### src/rtl/npc_pkg.sv
// Shared definitions for the NPC control path: sequencer states, exit codes,
// trap causes and the system-instruction encodings also used by the IDU.
package npc_pkg;

  typedef enum logic [2:0] {
    FETCH     = 3'd0,
    WAIT_INST = 3'd1,
    ISSUE     = 3'd2,
    WAIT_DONE = 3'd3,
    HALT      = 3'd4
  } state_t;

  localparam logic [31:0] EXIT_FETCH_TIMEOUT = 32'hDEAD_0001;

  localparam int unsigned ECALL_M         = 11;
  localparam int unsigned INST_MISALIGNED = 0;

  localparam logic [31:0] INST_EBREAK = 32'h0010_0073;
  localparam logic [31:0] INST_ECALL  = 32'h0000_0073;
  localparam logic [31:0] INST_MRET   = 32'h3020_0073;

endpackage

### src/rtl/npc_redirect_mux.sv
// Priority select of the post-commit PC, trap write data and halt decision
// for the instruction completing in WAIT_DONE.
module npc_redirect_mux
  import npc_pkg::*;
#(
  parameter int          XLEN           = 32,
  parameter int unsigned ECALL_CAUSE    = ECALL_M,
  parameter int unsigned MISALIGN_CAUSE = INST_MISALIGNED
) (
  input  logic [XLEN-1:0] pc,
  input  logic [XLEN-1:0] exu_next_pc,
  input  logic [XLEN-1:0] mtvec,
  input  logic [XLEN-1:0] mepc,
  input  logic            is_ecall,
  input  logic            is_mret,
  input  logic            is_ebreak,
  output logic [XLEN-1:0] next_pc,
  output logic            trap,
  output logic [XLEN-1:0] trap_mepc,
  output logic [XLEN-1:0] trap_mcause,
  output logic            halt
);

  // mtvec and mepc are taken as-is; only the EXU target is alignment-checked.
  always_comb begin
    next_pc     = exu_next_pc;
    trap        = 1'b0;
    trap_mepc   = pc;
    trap_mcause = '0;
    halt        = 1'b0;
    if (is_ebreak) begin
      next_pc = pc;
      halt    = 1'b1;
    end else if (is_ecall) begin
      next_pc     = mtvec;
      trap        = 1'b1;
      trap_mcause = XLEN'(ECALL_CAUSE);
    end else if (is_mret) begin
      next_pc = mepc;
    end else if (exu_next_pc[1:0] != 2'b00) begin
      next_pc     = mtvec;
      trap        = 1'b1;
      trap_mcause = XLEN'(MISALIGN_CAUSE);
    end
  end

endmodule

### src/rtl/npc_pc_sequencer.sv
// PC owner and fetch/issue/commit sequencer for the multi-cycle NPC.
//
// state     | meaning
// ----------+---------------------------------------------------------
// FETCH     | request instruction at pc from the IFU
// WAIT_INST | waiting for the IFU response, timeout counter running
// ISSUE     | instruction offered to decode/execute
// WAIT_DONE | waiting for EXU completion; commit and redirect here
// HALT      | ebreak or fetch timeout; only reset leaves
module npc_pc_sequencer
  import npc_pkg::*;
#(
  parameter int              XLEN           = 32,
  parameter logic [XLEN-1:0] RESET_VECTOR   = 32'h8000_0000,
  parameter int              CNT_W          = 64,
  parameter int unsigned     FETCH_TIMEOUT  = 255,
  parameter int unsigned     ECALL_CAUSE    = ECALL_M,
  parameter int unsigned     MISALIGN_CAUSE = INST_MISALIGNED
) (
  input  logic             clk,
  input  logic             rst,
  output logic             ifu_req_valid,
  input  logic             ifu_req_ready,
  input  logic             ifu_rsp_valid,
  input  logic [31:0]      ifu_rsp_inst,
  output logic             idu_valid,
  input  logic             idu_ready,
  output logic [31:0]      idu_inst,
  input  logic             exu_done_valid,
  output logic             exu_done_ready,
  input  logic [XLEN-1:0]  exu_next_pc,
  input  logic             exu_is_ecall,
  input  logic             exu_is_mret,
  input  logic             exu_is_ebreak,
  input  logic [XLEN-1:0]  exu_a0,
  input  logic [XLEN-1:0]  mtvec,
  input  logic [XLEN-1:0]  mepc,
  output logic             trap_wen,
  output logic [XLEN-1:0]  trap_mepc,
  output logic [XLEN-1:0]  trap_mcause,
  output logic [XLEN-1:0]  pc,
  output logic             halted,
  output logic [XLEN-1:0]  exit_code,
  output logic [CNT_W-1:0] retired
);

  state_t          state, state_nx;
  logic [31:0]     to_cnt;
  logic            timeout_hit;
  logic [XLEN-1:0] rd_next_pc, rd_mepc, rd_mcause;
  logic            rd_trap, rd_halt;

  assign timeout_hit = (FETCH_TIMEOUT != 0) && (to_cnt == 32'(FETCH_TIMEOUT))
                       && !ifu_rsp_valid;

  npc_redirect_mux #(
    .XLEN           (XLEN),
    .ECALL_CAUSE    (ECALL_CAUSE),
    .MISALIGN_CAUSE (MISALIGN_CAUSE)
  ) u_redirect (
    .pc          (pc),
    .exu_next_pc (exu_next_pc),
    .mtvec       (mtvec),
    .mepc        (mepc),
    .is_ecall    (exu_is_ecall),
    .is_mret     (exu_is_mret),
    .is_ebreak   (exu_is_ebreak),
    .next_pc     (rd_next_pc),
    .trap        (rd_trap),
    .trap_mepc   (rd_mepc),
    .trap_mcause (rd_mcause),
    .halt        (rd_halt)
  );

  always_ff @(posedge clk or posedge rst) begin
    if (rst) state <= FETCH;
    else     state <= state_nx;
  end

  always_comb begin
    state_nx = state;
    case (state)
      FETCH:     if (ifu_req_ready) state_nx = WAIT_INST;
      WAIT_INST: begin
        if (ifu_rsp_valid)    state_nx = ISSUE;
        else if (timeout_hit) state_nx = HALT;
      end
      ISSUE:     if (idu_ready) state_nx = WAIT_DONE;
      WAIT_DONE: if (exu_done_valid) state_nx = rd_halt ? HALT : FETCH;
      HALT:      state_nx = HALT;
      default:   state_nx = FETCH;
    endcase
  end

  // Valids are held low while reset is asserted, even though state is FETCH.
  always_comb begin
    ifu_req_valid  = 1'b0;
    idu_valid      = 1'b0;
    exu_done_ready = 1'b0;
    if (!rst) begin
      ifu_req_valid  = (state == FETCH);
      idu_valid      = (state == ISSUE);
      exu_done_ready = (state == WAIT_DONE);
    end
  end

  always_ff @(posedge clk or posedge rst) begin
    if (rst) begin
      pc          <= RESET_VECTOR;
      idu_inst    <= '0;
      to_cnt      <= '0;
      halted      <= 1'b0;
      exit_code   <= '0;
      retired     <= '0;
      trap_wen    <= 1'b0;
      trap_mepc   <= '0;
      trap_mcause <= '0;
    end else begin
      trap_wen <= 1'b0;
      case (state)
        FETCH: if (ifu_req_ready) to_cnt <= '0;
        WAIT_INST: begin
          to_cnt <= to_cnt + 32'd1;
          if (ifu_rsp_valid) begin
            idu_inst <= ifu_rsp_inst;
          end else if (timeout_hit) begin
            halted    <= 1'b1;
            exit_code <= XLEN'(EXIT_FETCH_TIMEOUT);
          end
        end
        WAIT_DONE: begin
          if (exu_done_valid) begin
            pc          <= rd_next_pc;
            retired     <= retired + CNT_W'(1);
            trap_wen    <= rd_trap;
            trap_mepc   <= rd_mepc;
            trap_mcause <= rd_mcause;
            if (rd_halt) begin
              halted    <= 1'b1;
              exit_code <= exu_a0;
            end
          end
        end
        default: ;
      endcase
    end
  end

endmodule
### config.mk
export PLATFORM = ihp-sg13g2
export DESIGN_NAME = npc_pc_sequencer
export DESIGN_NICKNAME = d
export VERILOG_FILES = /design/src/rtl/npc_pkg.sv /design/src/rtl/npc_redirect_mux.sv /design/src/rtl/npc_pc_sequencer.sv
export SDC_FILE = /design/constraint.sdc
export NUM_CORES = 1
export LEC_CHECK = 0
export BUFFER_PORTS_ARGS = -buffer_cell sg13g2_buf_2
export CAP_MARGIN = 20
export CORE_MARGIN = 20
export CORE_UTILIZATION = 51
export DETAILED_ROUTE_END_ITERATION = 16
export PLACE_DENSITY_LB_ADDON = 0.15
export SLEW_MARGIN = 30
export SYNTH_ARGS = -nofsm -noshare
export SYNTH_HDL_FRONTEND = slang
export SYNTH_SLANG_ARGS = --single-unit
export TNS_END_PERCENT = 10
### constraint.sdc
create_clock -name clk -period 5.33 [get_ports clk]
set_clock_uncertainty 0.2 [all_clocks]
set_input_delay 0.533 -clock clk [delete_from_list [all_inputs] [get_ports clk]]
set_output_delay 0.533 -clock clk [all_outputs]
set_load 0.01 [all_outputs]
==> results of run 1 <==
## sequential cells by signal (all words and copies together), names as in the netlist
register	flops
state	3
trap_mepc	32
to_cnt	32
halted	1
pc	32
trap_mcause	1
retired	64
idu_inst	32
trap_wen	1
exit_code	32
## area by class of cell
class	instances	area, um^2	share of cell area
multi-input cells	668	7080	0.290
flip-flops and latches	230	11300	0.461
inverters	31	169	0.00691
clock inverters	1	7.26	0.000297
clock buffers	41	1660	0.0681
repair buffers	462	4020	0.165
tie cells	29	210	0.00862
## worst min-delay path by stage
stage                         startpoint                        end  slack, ns
2_1_floorplan         pc[31]$_DFFE_PP1P_         pc[31]$_DFFE_PP1P_       0.06
3_3_place_gp   exit_code[17]$_DFFE_PP0P_  exit_code[17]$_DFFE_PP0P_       0.07
3_5_place_dp    exit_code[6]$_DFFE_PP0P_   exit_code[6]$_DFFE_PP0P_       0.08
4_1_cts         exit_code[6]$_DFFE_PP0P_   exit_code[6]$_DFFE_PP0P_       0.08
5_1_grt        exit_code[11]$_DFFE_PP0P_  exit_code[11]$_DFFE_PP0P_       0.09
6_report              pc[31]$_DFFE_PP1P_         pc[31]$_DFFE_PP1P_       0.08
## per-stage QoR
stage	worst slack, ns	hold slack, ns
CTS	2.91	0.0827
finish	2.95	0.0799
global route	2.69	0.0930
floorplan	0.498	0.0623
global placement	2.89	0.0708
detailed placement	2.85	0.0756
## power by group through the flow
stage | Clock (mW) | Combinational [mW] | Sequential, mW
2_1_floorplan | 0 | 0.469 | 3.28
3_3_place_gp | 0 | 1.13 | 3.18
3_5_place_dp | 0 | 1.13 | 3.20
4_1_cts | 1.50 | 1.14 | 3.18
5_1_grt | 1.56 | 1.24 | 3.22
6_report | 1.49 | 1.13 | 3.18
## tightest hold or removal path, cell delays in order, from the launching register on
cell      delay (ns)
dfrbpq_1        0.17
nand2_1         0.04
o21ai_1         0.04
## routing by layer
metal   global-route usage  wire (um)  up-vias
Metal3               0.162      19300       95
Metal5                   0          0        -
Metal2               0.249      23100     3734
Metal1                   -          -     4435
Metal4             0.00248        892        0
## cells in the final DEF, fill, tap and decap left out, types with 10 or more instances in the layout
cell type / synthesis / final
o21ai_1: 58 / 58
buf_1: 83 / 94
nand3_1: 30 / 30
buf_16: 0 / 32
mux2_1: 67 / 67
tielo: 1 / 29
nand4_1: 22 / 22
nand2_1: 109 / 109
and4_1: 11 / 11
inv_1: 31 / 31
xor2_1: 37 / 37
nor4_1: 10 / 10
a21oi_1: 75 / 75
buf_2: 10 / 368
nor2_1: 84 / 84
nor2b_1: 33 / 33
and2_1: 14 / 14
xnor2_1: 56 / 56
nor3_1: 24 / 24
dfrbpq_1: 230 / 230
## logic make-up after synthesis
kind of cell,after synthesis,synth area share
DFF,230,0.586
muxes,67,0.0632
xor gates and xnor gates,93,0.0702
AOI/OAI and AO/OA,139,0.0663
and+or+nand+nor,369,0.168
other,1,0.000377
buffers and inverters,125,0.0456
==> flow_summary.toml, run 1 <==
[run_status]
outcome = "finished, final reports clean"

[logic_synthesis]
yosysWarnings = 1
yosysSeqAreaShare = 0.586
synth_top_cell_by_area = "dfrbpq_1"
synth_ff_type = "dfrbpq_1"
synth_seq_cells = 230
synth_top_area_frac = 0.586
synth_commonest_cells = "230 x dfrbpq_1, 109 x nand2_1, 84 x nor2_1"
synth_most_common_cell = "dfrbpq_1"
synth_cell_types = 32
synth_area_um2 = 19200
postSynthCellCount = 1024
syn_area_per_cell_um2 = 18.8
yosys-top-cells-area = "dfrbpq_1 59%, mux2_1 6.3%, xnor2_1 4.2%"

[worst_setup_path]
crit_required_ns = 5.29
cp_slowest_cell = "nand4_1"
critPathLaunch = "state[0]$_DFFE_PP0P_"
r2r_setup_slack_ns = 2.95
crit_end = "retired[40]$_DFFE_PP0P_"
worst_ep_arrival_time_ns = 2.35
reg2reg_to = "retired[40]$_DFFE_PP0P_"
critPathBufInv = 0
timing.rr.start = "state[0]$_DFFE_PP0P_"
path_class = "register to register"
critPathMaxStageDelay_ns = 0.61
worst-path-max-fanout = 8
cp-end-kind = "register"
start_kind = "register"
cp_num_cells = 6
cpLargestDelayFamily = "simple AND/OR/NAND/NOR gates"
reg2reg_depth = 6
path_cells = "nand3b_1 -> nor2_1 -> nand4_1 -> nor2_2 -> and4_1 -> xor2_1"

[detailed_routing]
first_iter_violations = 407
drc = 0
via_per_inst = 5.65
antenna_left = 0
wl_per_cell_um = 29.6
drtPass1Iterations = 4
totalWireLength_um = 43300
vias = 8264

[power]
power_mw = 5.80
p_leak_nw = 938
switchingPower_mw = 1.27
internal_power_mw = 4.53
power.density_nw_per_um2 = 238
vdd_drop_max_v = 0.00821
seqPwrFrac = 0.548
p_clk_frac = 0.257
pwr-share-comb = 0.195
p_sw_frac = 0.219

[sta]
period_share = 0.447
setup_viol = 0
slew_headroom = 0.748
rsz0062_at_grt = "no"
fmax_ghz = 0.419
hold_viol_final = 0
tightest_slew_ns = 0.632
slew_violations = 0
fin_setup_tns_ns = 0
drv_fanout = 0
fin_crit_ns = 2.38

[layout]
n_antenna_cell = 0
drive_gt1_frac = 0.287
fin_area_um2 = 24400
fill_cells = 1733
instances_no_fill = 1462
fin_util = 0.666
fin_nets = 1629
synthToLayoutAreaGrowth_pct = 27.0

[hold_path]
hold_path.class = "register to register"
hold_depth = 2

[clock_network]
cts_tree = "built"
cts_hold_buffers = 0
clk_path_buf_depth = 3
cts_sinks = 230
clk_root_buffer_cell = "buf_8"
cts_setup_buffers = 0
path_clk_slew_ns = 0.02
clk_latency_ns = 0.29
cts-resized-gates = 0
h-tree-depth = 3
cts_made_buffers = 38

[floorplan]
core.rowCount = 50
nWellTaps = 0
die_h_um = 234
dieArea_um2 = 54800
die-width_um = 234
coreArea_um2 = 36700
start_util = 0.525
io_pins = 398

[grt]
gr-total-overflow = 0
antenna_found_initial = 0
grt_pass1_vias = 8610
grt_max_degree = 9
grt_use_total = 0.101
grt_pass1_wl_um = 63500

[placed_design]
place.detailed.hpwl_um = 35300
dp_cells = 1420
portBuffers = 368
place_congestion = 0.620
dpl_cell_area_um2 = 22700

[flow_run]
max_cap_violations = 0
Note: power is estimated with default switching activity, not from simulation.
==> run 2: changes to the inputs <==
- ABC_AREA: not set -> 1
- clock period: 5.33 -> 2.48 ns (I/O delays scaled with it)
==> run 2 against run 1 <==
Utilization is 4.8 points higher. Sequential share of layout area is 3.1 points lower. Power is 120% higher. Global-route usage is 1.1 points higher. Worst hold slack worse by 0.061 ns. Non-clock buffer count is 98 higher. Routed wire length is 9.7% higher. Sequential cell count stayed put. Combinational power is 120% higher. Largest power group unchanged. Highest routed layer is now Metal5.
==> flow_summary.toml, run 2 <==
[run_status]
outcome = "finished, final reports clean"

[layout]
drive_gt1_frac = 0.257
n_antenna_cell = 0
instances_no_fill = 1663
fin_nets = 1830
top_register = "retired"
largest_reg_flops = 64
fin_util = 0.714
final_common_cell = "buf_2"
final_cell_mix = "370 x buf_2, 230 x dfrbpq_1, 171 x nand2_1, 118 x nor2_1, 95 x buf_1"
synthToLayoutAreaGrowth_pct = 36.1
fin_area_um2 = 26200

[detailed_routing]
vias = 9324
via_per_inst = 5.61
totalWireLength_um = 47500
drc = 0
drtPass1Iterations = 4
antenna_left = 0
wl_per_cell_um = 28.6
first_iter_violations = 404

[clock_network]
h-tree-depth = 3
cts_made_buffers = 38
clk_latency_ns = 0.29
path_clk_slew_ns = 0.02
clk_path_buf_depth = 3
cts_setup_buffers = 0
cts_tree = "built"
clk_root_buffer_cell = "buf_8"
cts_sinks = 230

[worst_setup_path]
critPathMaxStageDelay_ns = 0.23
reg2reg_to = "retired[60]$_DFFE_PP0P_"
timing.rr.start = "state[0]$_DFFE_PP0P_"
r2r_setup_slack_ns = 0.54
worst-path-max-fanout = 7
critPathBufInv = 4
worst_ep_arrival_time_ns = 1.90
cp-end-kind = "register"
path_class = "register to register"
reg2reg_depth = 11
cp_slowest_cell = "dfrbpq_1"
crit_required_ns = 2.45
cp_common_cell = "buf_1"
cpLargestDelayFamily = "simple AND/OR/NAND/NOR gates"
path_cells = "inv_4 -> nor2_2 -> nand3_1 -> buf_1 -> buf_1 -> buf_1 -> nor3_1 -> nand3_1 -> nor3_1 -> a21oi_1 -> nor2_1"
start_kind = "register"

[floorplan]
io_pins = 398
start_util = 0.525
dieArea_um2 = 54800
die-width_um = 234
nWellTaps = 0
die_h_um = 234
core.rowCount = 50
coreArea_um2 = 36700

[logic_synthesis]
synth_ff_type = "dfrbpq_1"
synth_top_cell_by_area = "dfrbpq_1"
postSynthCellCount = 1107
synth_area_um2 = 19200
synth_top_area_frac = 0.586
yosys-top-cells-area = "dfrbpq_1 59%, nand2_1 6.5%, mux2_1 5.9%"
synth_cell_types = 30
syn_area_per_cell_um2 = 17.4
yosysSeqAreaShare = 0.586
yosysWarnings = 1
synth_commonest_cells = "230 x dfrbpq_1, 171 x nand2_1, 118 x nor2_1"
synth_seq_cells = 230
synth_most_common_cell = "dfrbpq_1"

[grt]
grt_max_degree = 9
grt_pass1_vias = 9849
grt_pass1_wl_um = 71100
grt_use_total = 0.112
gr-total-overflow = 0
antenna_found_initial = 0

[placed_design]
place.detailed.hpwl_um = 36600
dpl_cell_area_um2 = 23000
dp_slack_ns = 0.530
place_congestion = 0.648
dp_cells = 1527
portBuffers = 368

[sta]
tightest_slew_ns = 0.313
rsz0062_at_grt = "no"
fmax_ghz = 0.516
fin_crit_ns = 1.94
slew_headroom = 0.875
fin_setup_tns_ns = 0
drv_fanout = 0
period_share = 0.781
hold_viol_final = 0
setup_slack_ns = 0.544
setup_viol = 0
slew_violations = 0

[hold_path]
min_to = "pc[17]$_DFFE_PP0P_"
hold_start = "mtvec[17]"
hold_depth = 3
hold_path.class = "input pin to register"

[power]
p_leak_nw = 873
power.density_nw_per_um2 = 478
vdd_drop_max_v = 0.00825

[flow_run]
max_cap_violations = 0
## run 2: cell types whose count changed after synthesis, sizes merged, moves of 20 or more
cell	before	now
nand2	110	173
nor2	85	122
xor2	37	15
xnor2	56	30
inv	31	78
o21ai	58	78
buf	94	74
## run 2: layout make-up
type / instances / area, um^2
multi-input cells: 724 / 6980
clock inverters: 1 / 7.26
fillers: 1580 / 10500
tie cells: 29 / 210
inverters: 78 / 435
repair buffers: 560 / 5600
flip-flops and latches: 230 / 11300
clock buffers: 41 / 1660
## run 2: power by group
| group | switching [mW] | total (mW) | internal [mW] |
|---|---|---|---|
| registers | 0.403 | 6.82 | 6.42 |
| clock network | 1.05 | 3.19 | 2.14 |
| logic | 1.30 | 2.51 | 1.21 |
| total | 2.76 | 12.5 | 9.76 |
## run 2: worst register-to-register path, stage delays in order (launching register included)
cell and delay [ns]:
dfrbpq_1 0.23, inv_4 0.05, nor2_2 0.06, nand3_1 0.13
buf_1 0.16, buf_1 0.16, buf_1 0.16, nor3_1 0.13
nand3_1 0.18, nor3_1 0.19, a21oi_1 0.10, nor2_1 0.06
## run 2: kinds of logic after synthesis
kind of cell | count (synthesis) | synth area share
AOI/OAI and AO/OA | 170 | 0.0802
xor gates and xnor gates | 45 | 0.0340
buffers and inverters | 152 | 0.0508
DFF | 230 | 0.586
muxes | 63 | 0.0594
other | 1 | 0.000377
and+or+nand+nor | 446 | 0.189
## run 2: through the flow
stage / hold slack [ns] / power, mW
CTS: 0.00102 / 12.5
finish: 0.0187 / 12.5
floorplan: 0.0578 / 7.97
global route: 0.00328 / 13.0
global placement: 0.0627 / 9.20
detailed placement: 0.0703 / 9.25
## run 2: worst max-delay path by stage
stage | from | endpoint | slack [ns] | depth (start not counted)
global placement | exu_done_valid | retired[60]$_DFFE_PP0P_ | 0.58 | 10
detailed placement | state[0]$_DFFE_PP0P_ | retired[62]$_DFFE_PP0P_ | 0.53 | 11
floorplan | rst | exit_code[0]$_DFFE_PP0P_ | 0.81 | 1
finish | state[0]$_DFFE_PP0P_ | retired[60]$_DFFE_PP0P_ | 0.54 | 11
CTS | state[0]$_DFFE_PP0P_ | retired[62]$_DFFE_PP0P_ | 0.52 | 11
global route | state[0]$_DFFE_PP0P_ | retired[60]$_DFFE_PP0P_ | 0.34 | 11
## run 2: per-layer routing
| metal | track usage | wire length (um) |
|---|---|---|
| Metal5 | 0 | 45 |
| Metal4 | 0.00256 | 1090 |
| Metal3 | 0.182 | 21700 |
| Metal2 | 0.274 | 24600 |
## run 2: repair_timing
action	CTS	global route
hold endpoints to repair	94	0
hold buffers	94	0
resized for setup	0	0
==> run 3: changes to the inputs <==
- clock period: 2.48 -> 2 ns (I/O delays scaled with it)
==> run 3 against run 2 <==
Critical path depth grew 1. Die area is the same. Utilization grew 1.2 points. Global-route usage grew 0.32 points. Critical path type is now input pin to register. Power grew 25%. Sequential power grew 24%. Design area grew 1.6%. Routed wire length grew 2.9%. Via count grew 2.9%. Worst hold slack gained 0.0063 ns.
==> flow_summary.toml, run 3 (synthesized netlist as in run 2, its figures left out) <==
[run_status]
outcome = "finished, final reports clean"

[clock_network]
cts_tree = "built"
h-tree-depth = 3
clk_latency_ns = 0.29
clk_path_buf_depth = 3
clk_root_buffer_cell = "buf_8"
path_clk_slew_ns = 0.02
cts_made_buffers = 38
cts_sinks = 230

[detailed_routing]
metal4_length_um = 1240
wl_metal3_um = 22400
drc = 0
first_iter_violations = 531
totalWireLength_um = 48900
top_layer_used = "Metal4"
antenna_left = 0
drtPass1Iterations = 5
via_per_inst = 5.66
metal2_length_um = 25200
vias = 9596
wl_per_cell_um = 28.8

[layout]
n_antenna_cell = 0
drive_gt1_frac = 0.258
top_register = "retired"
register_area_um2 = 11300
fin_nets = 1862
largest_reg_flops = 64
fill_cells = 1573
multi_input_area_um2 = 6990
final_common_cell = "buf_2"
synthToLayoutAreaGrowth_pct = 38.3
final_cell_mix = "377 x buf_2, 230 x dfrbpq_1, 171 x nand2_1, 118 x nor2_1, 111 x dlygate4sd3_1"

[hold_path]
min_to = "pc[15]$_DFFE_PP0P_"
hold_start = "mepc[15]"
hold_depth = 5
hold_path.class = "input pin to register"

[grt]
antenna_found_initial = 0
grt_pass1_vias = 9905
grt_max_degree = 9
gr-total-overflow = 0
grt_pass1_wl_um = 72900
grt_use_total = 0.115

[power]
p_leak_nw = 850
power_mw = 15.7
vdd_drop_max_v = 0.0185
power.density_nw_per_um2 = 588

[worst_setup_path]
critPathBufInv = 7
crit_required_ns = 1.96
cpLargestDelayFamily = "buffers and inverters"
reg2reg_depth = 12
cp_slowest_cell = "dlygate4sd3_1"
critPathLaunch = "exu_is_ecall"
timing.rr.start = "state[0]$_DFFE_PP0P_"
cp-end-kind = "register"
worst_ep_arrival_time_ns = 1.89
reg2reg_to = "retired[24]$_DFFE_PP0P_"
worst-path-max-fanout = 8
path_class = "input pin to register"
start_kind = "input pin"
critPathMaxStageDelay_ns = 0.39
path_cells = "dlygate4sd3_1 -> buf_2 -> inv_1 -> nand2_1 -> nand2_1 -> inv_1 -> buf_2 -> buf_1 -> nor2_1 -> a21oi_1 -> dlygate4sd3_1 -> o21ai_1"
r2r_setup_slack_ns = 0.14

[sta]
setup_viol = 0
setup_slack_ns = 0.0749
rsz0062_at_grt = "yes"
tightest_slew_ns = 0.259
fin_crit_ns = 1.93
hold_viol_final = 0
period_share = 0.963
slew_headroom = 0.897
fmax_ghz = 0.519
drv_fanout = 0
fin_setup_tns_ns = 0
slew_violations = 0

[floorplan]
nWellTaps = 0
dieArea_um2 = 54800
die_h_um = 234
io_pins = 398
start_util = 0.525
die-width_um = 234
core.rowCount = 50
coreArea_um2 = 36700

[placed_design]
place_congestion = 0.638
place.detailed.hpwl_um = 37000
dp_slack_ns = 0.169
portBuffers = 368

[flow_run]
max_cap_violations = 0
-- run 3: cell types whose count changed in the layout (fill, tap and decap cells not counted) --
cell	before	now
buf_8	10	11
buf_1	95	101
buf_2	370	377
nor3_2	5	6
buf_4	0	1
dlygate4sd3_1	94	111
nor3_1	38	37
-- run 3: layout make-up --
class                           instances  area share
Clock inverter                          1    0.000273
Timing Repair Buffer                  592       0.227
Sequential cell                       230       0.424
Inverter                               78      0.0164
Multi-Input combinational cell        724       0.263
Clock buffer                           41      0.0625
Tie cell                               29     0.00791
-- run 3: repair_timing --
action                                  CTS  global route
endpoints found under the setup margin    0             5
hold endpoints to repair                101             1
setup buffers                             0             2
resized for setup                         0             1
hold buffers                            110             1
-- run 3: worst max path at each step --
| stage | to | slack, ns | cells after the start |
|---|---|---|---|
| after CTS | retired[24]$_DFFE_PP0P_ | 0.12 | 12 |
| final | pc[13]$_DFFE_PP0P_ | 0.07 | 12 |
| after global placement | retired[24]$_DFFE_PP0P_ | 0.18 | 12 |
| after global routing | retired[24]$_DFFE_PP0P_ | -0.06 | 12 |
| after floorplan | exit_code[0]$_DFFE_PP0P_ | 0.38 | 1 |
| after detailed placement | retired[24]$_DFFE_PP0P_ | 0.17 | 12 |
-- run 3: report_power, final --
group          switching, mW  internal, mW
sequential             0.513          7.96
combinational           1.64          1.55
clock                   1.34          2.65
total                   3.49          12.2
-- run 3: through the flow --
stage                     hold slack, ns  instances  cell area, um^2  utilization
final                             0.0251       1695            26600        0.726
after global routing              0.0119       1695            26600        0.726
after CTS                        0.00123       1692            26600        0.725
after detailed placement          0.0808       1540            23100        0.630
after global placement            0.0710       1540            23100        0.630
after floorplan                   0.0578       1135            19400            -
-- run 3: worst min-delay path, stage by stage --
cell,delay (ns)
buf_2,0.06
a21oi_1,0.08
nor2_1,0.04
a21oi_1,0.05
o21ai_1,0.05
-- run 3: routing by layer --
metal	GRT usage	vias up
Metal2	0.281	4442
Metal4	0.00288	0
Metal3	0.188	203
Metal5	0	-
Metal1	-	4951
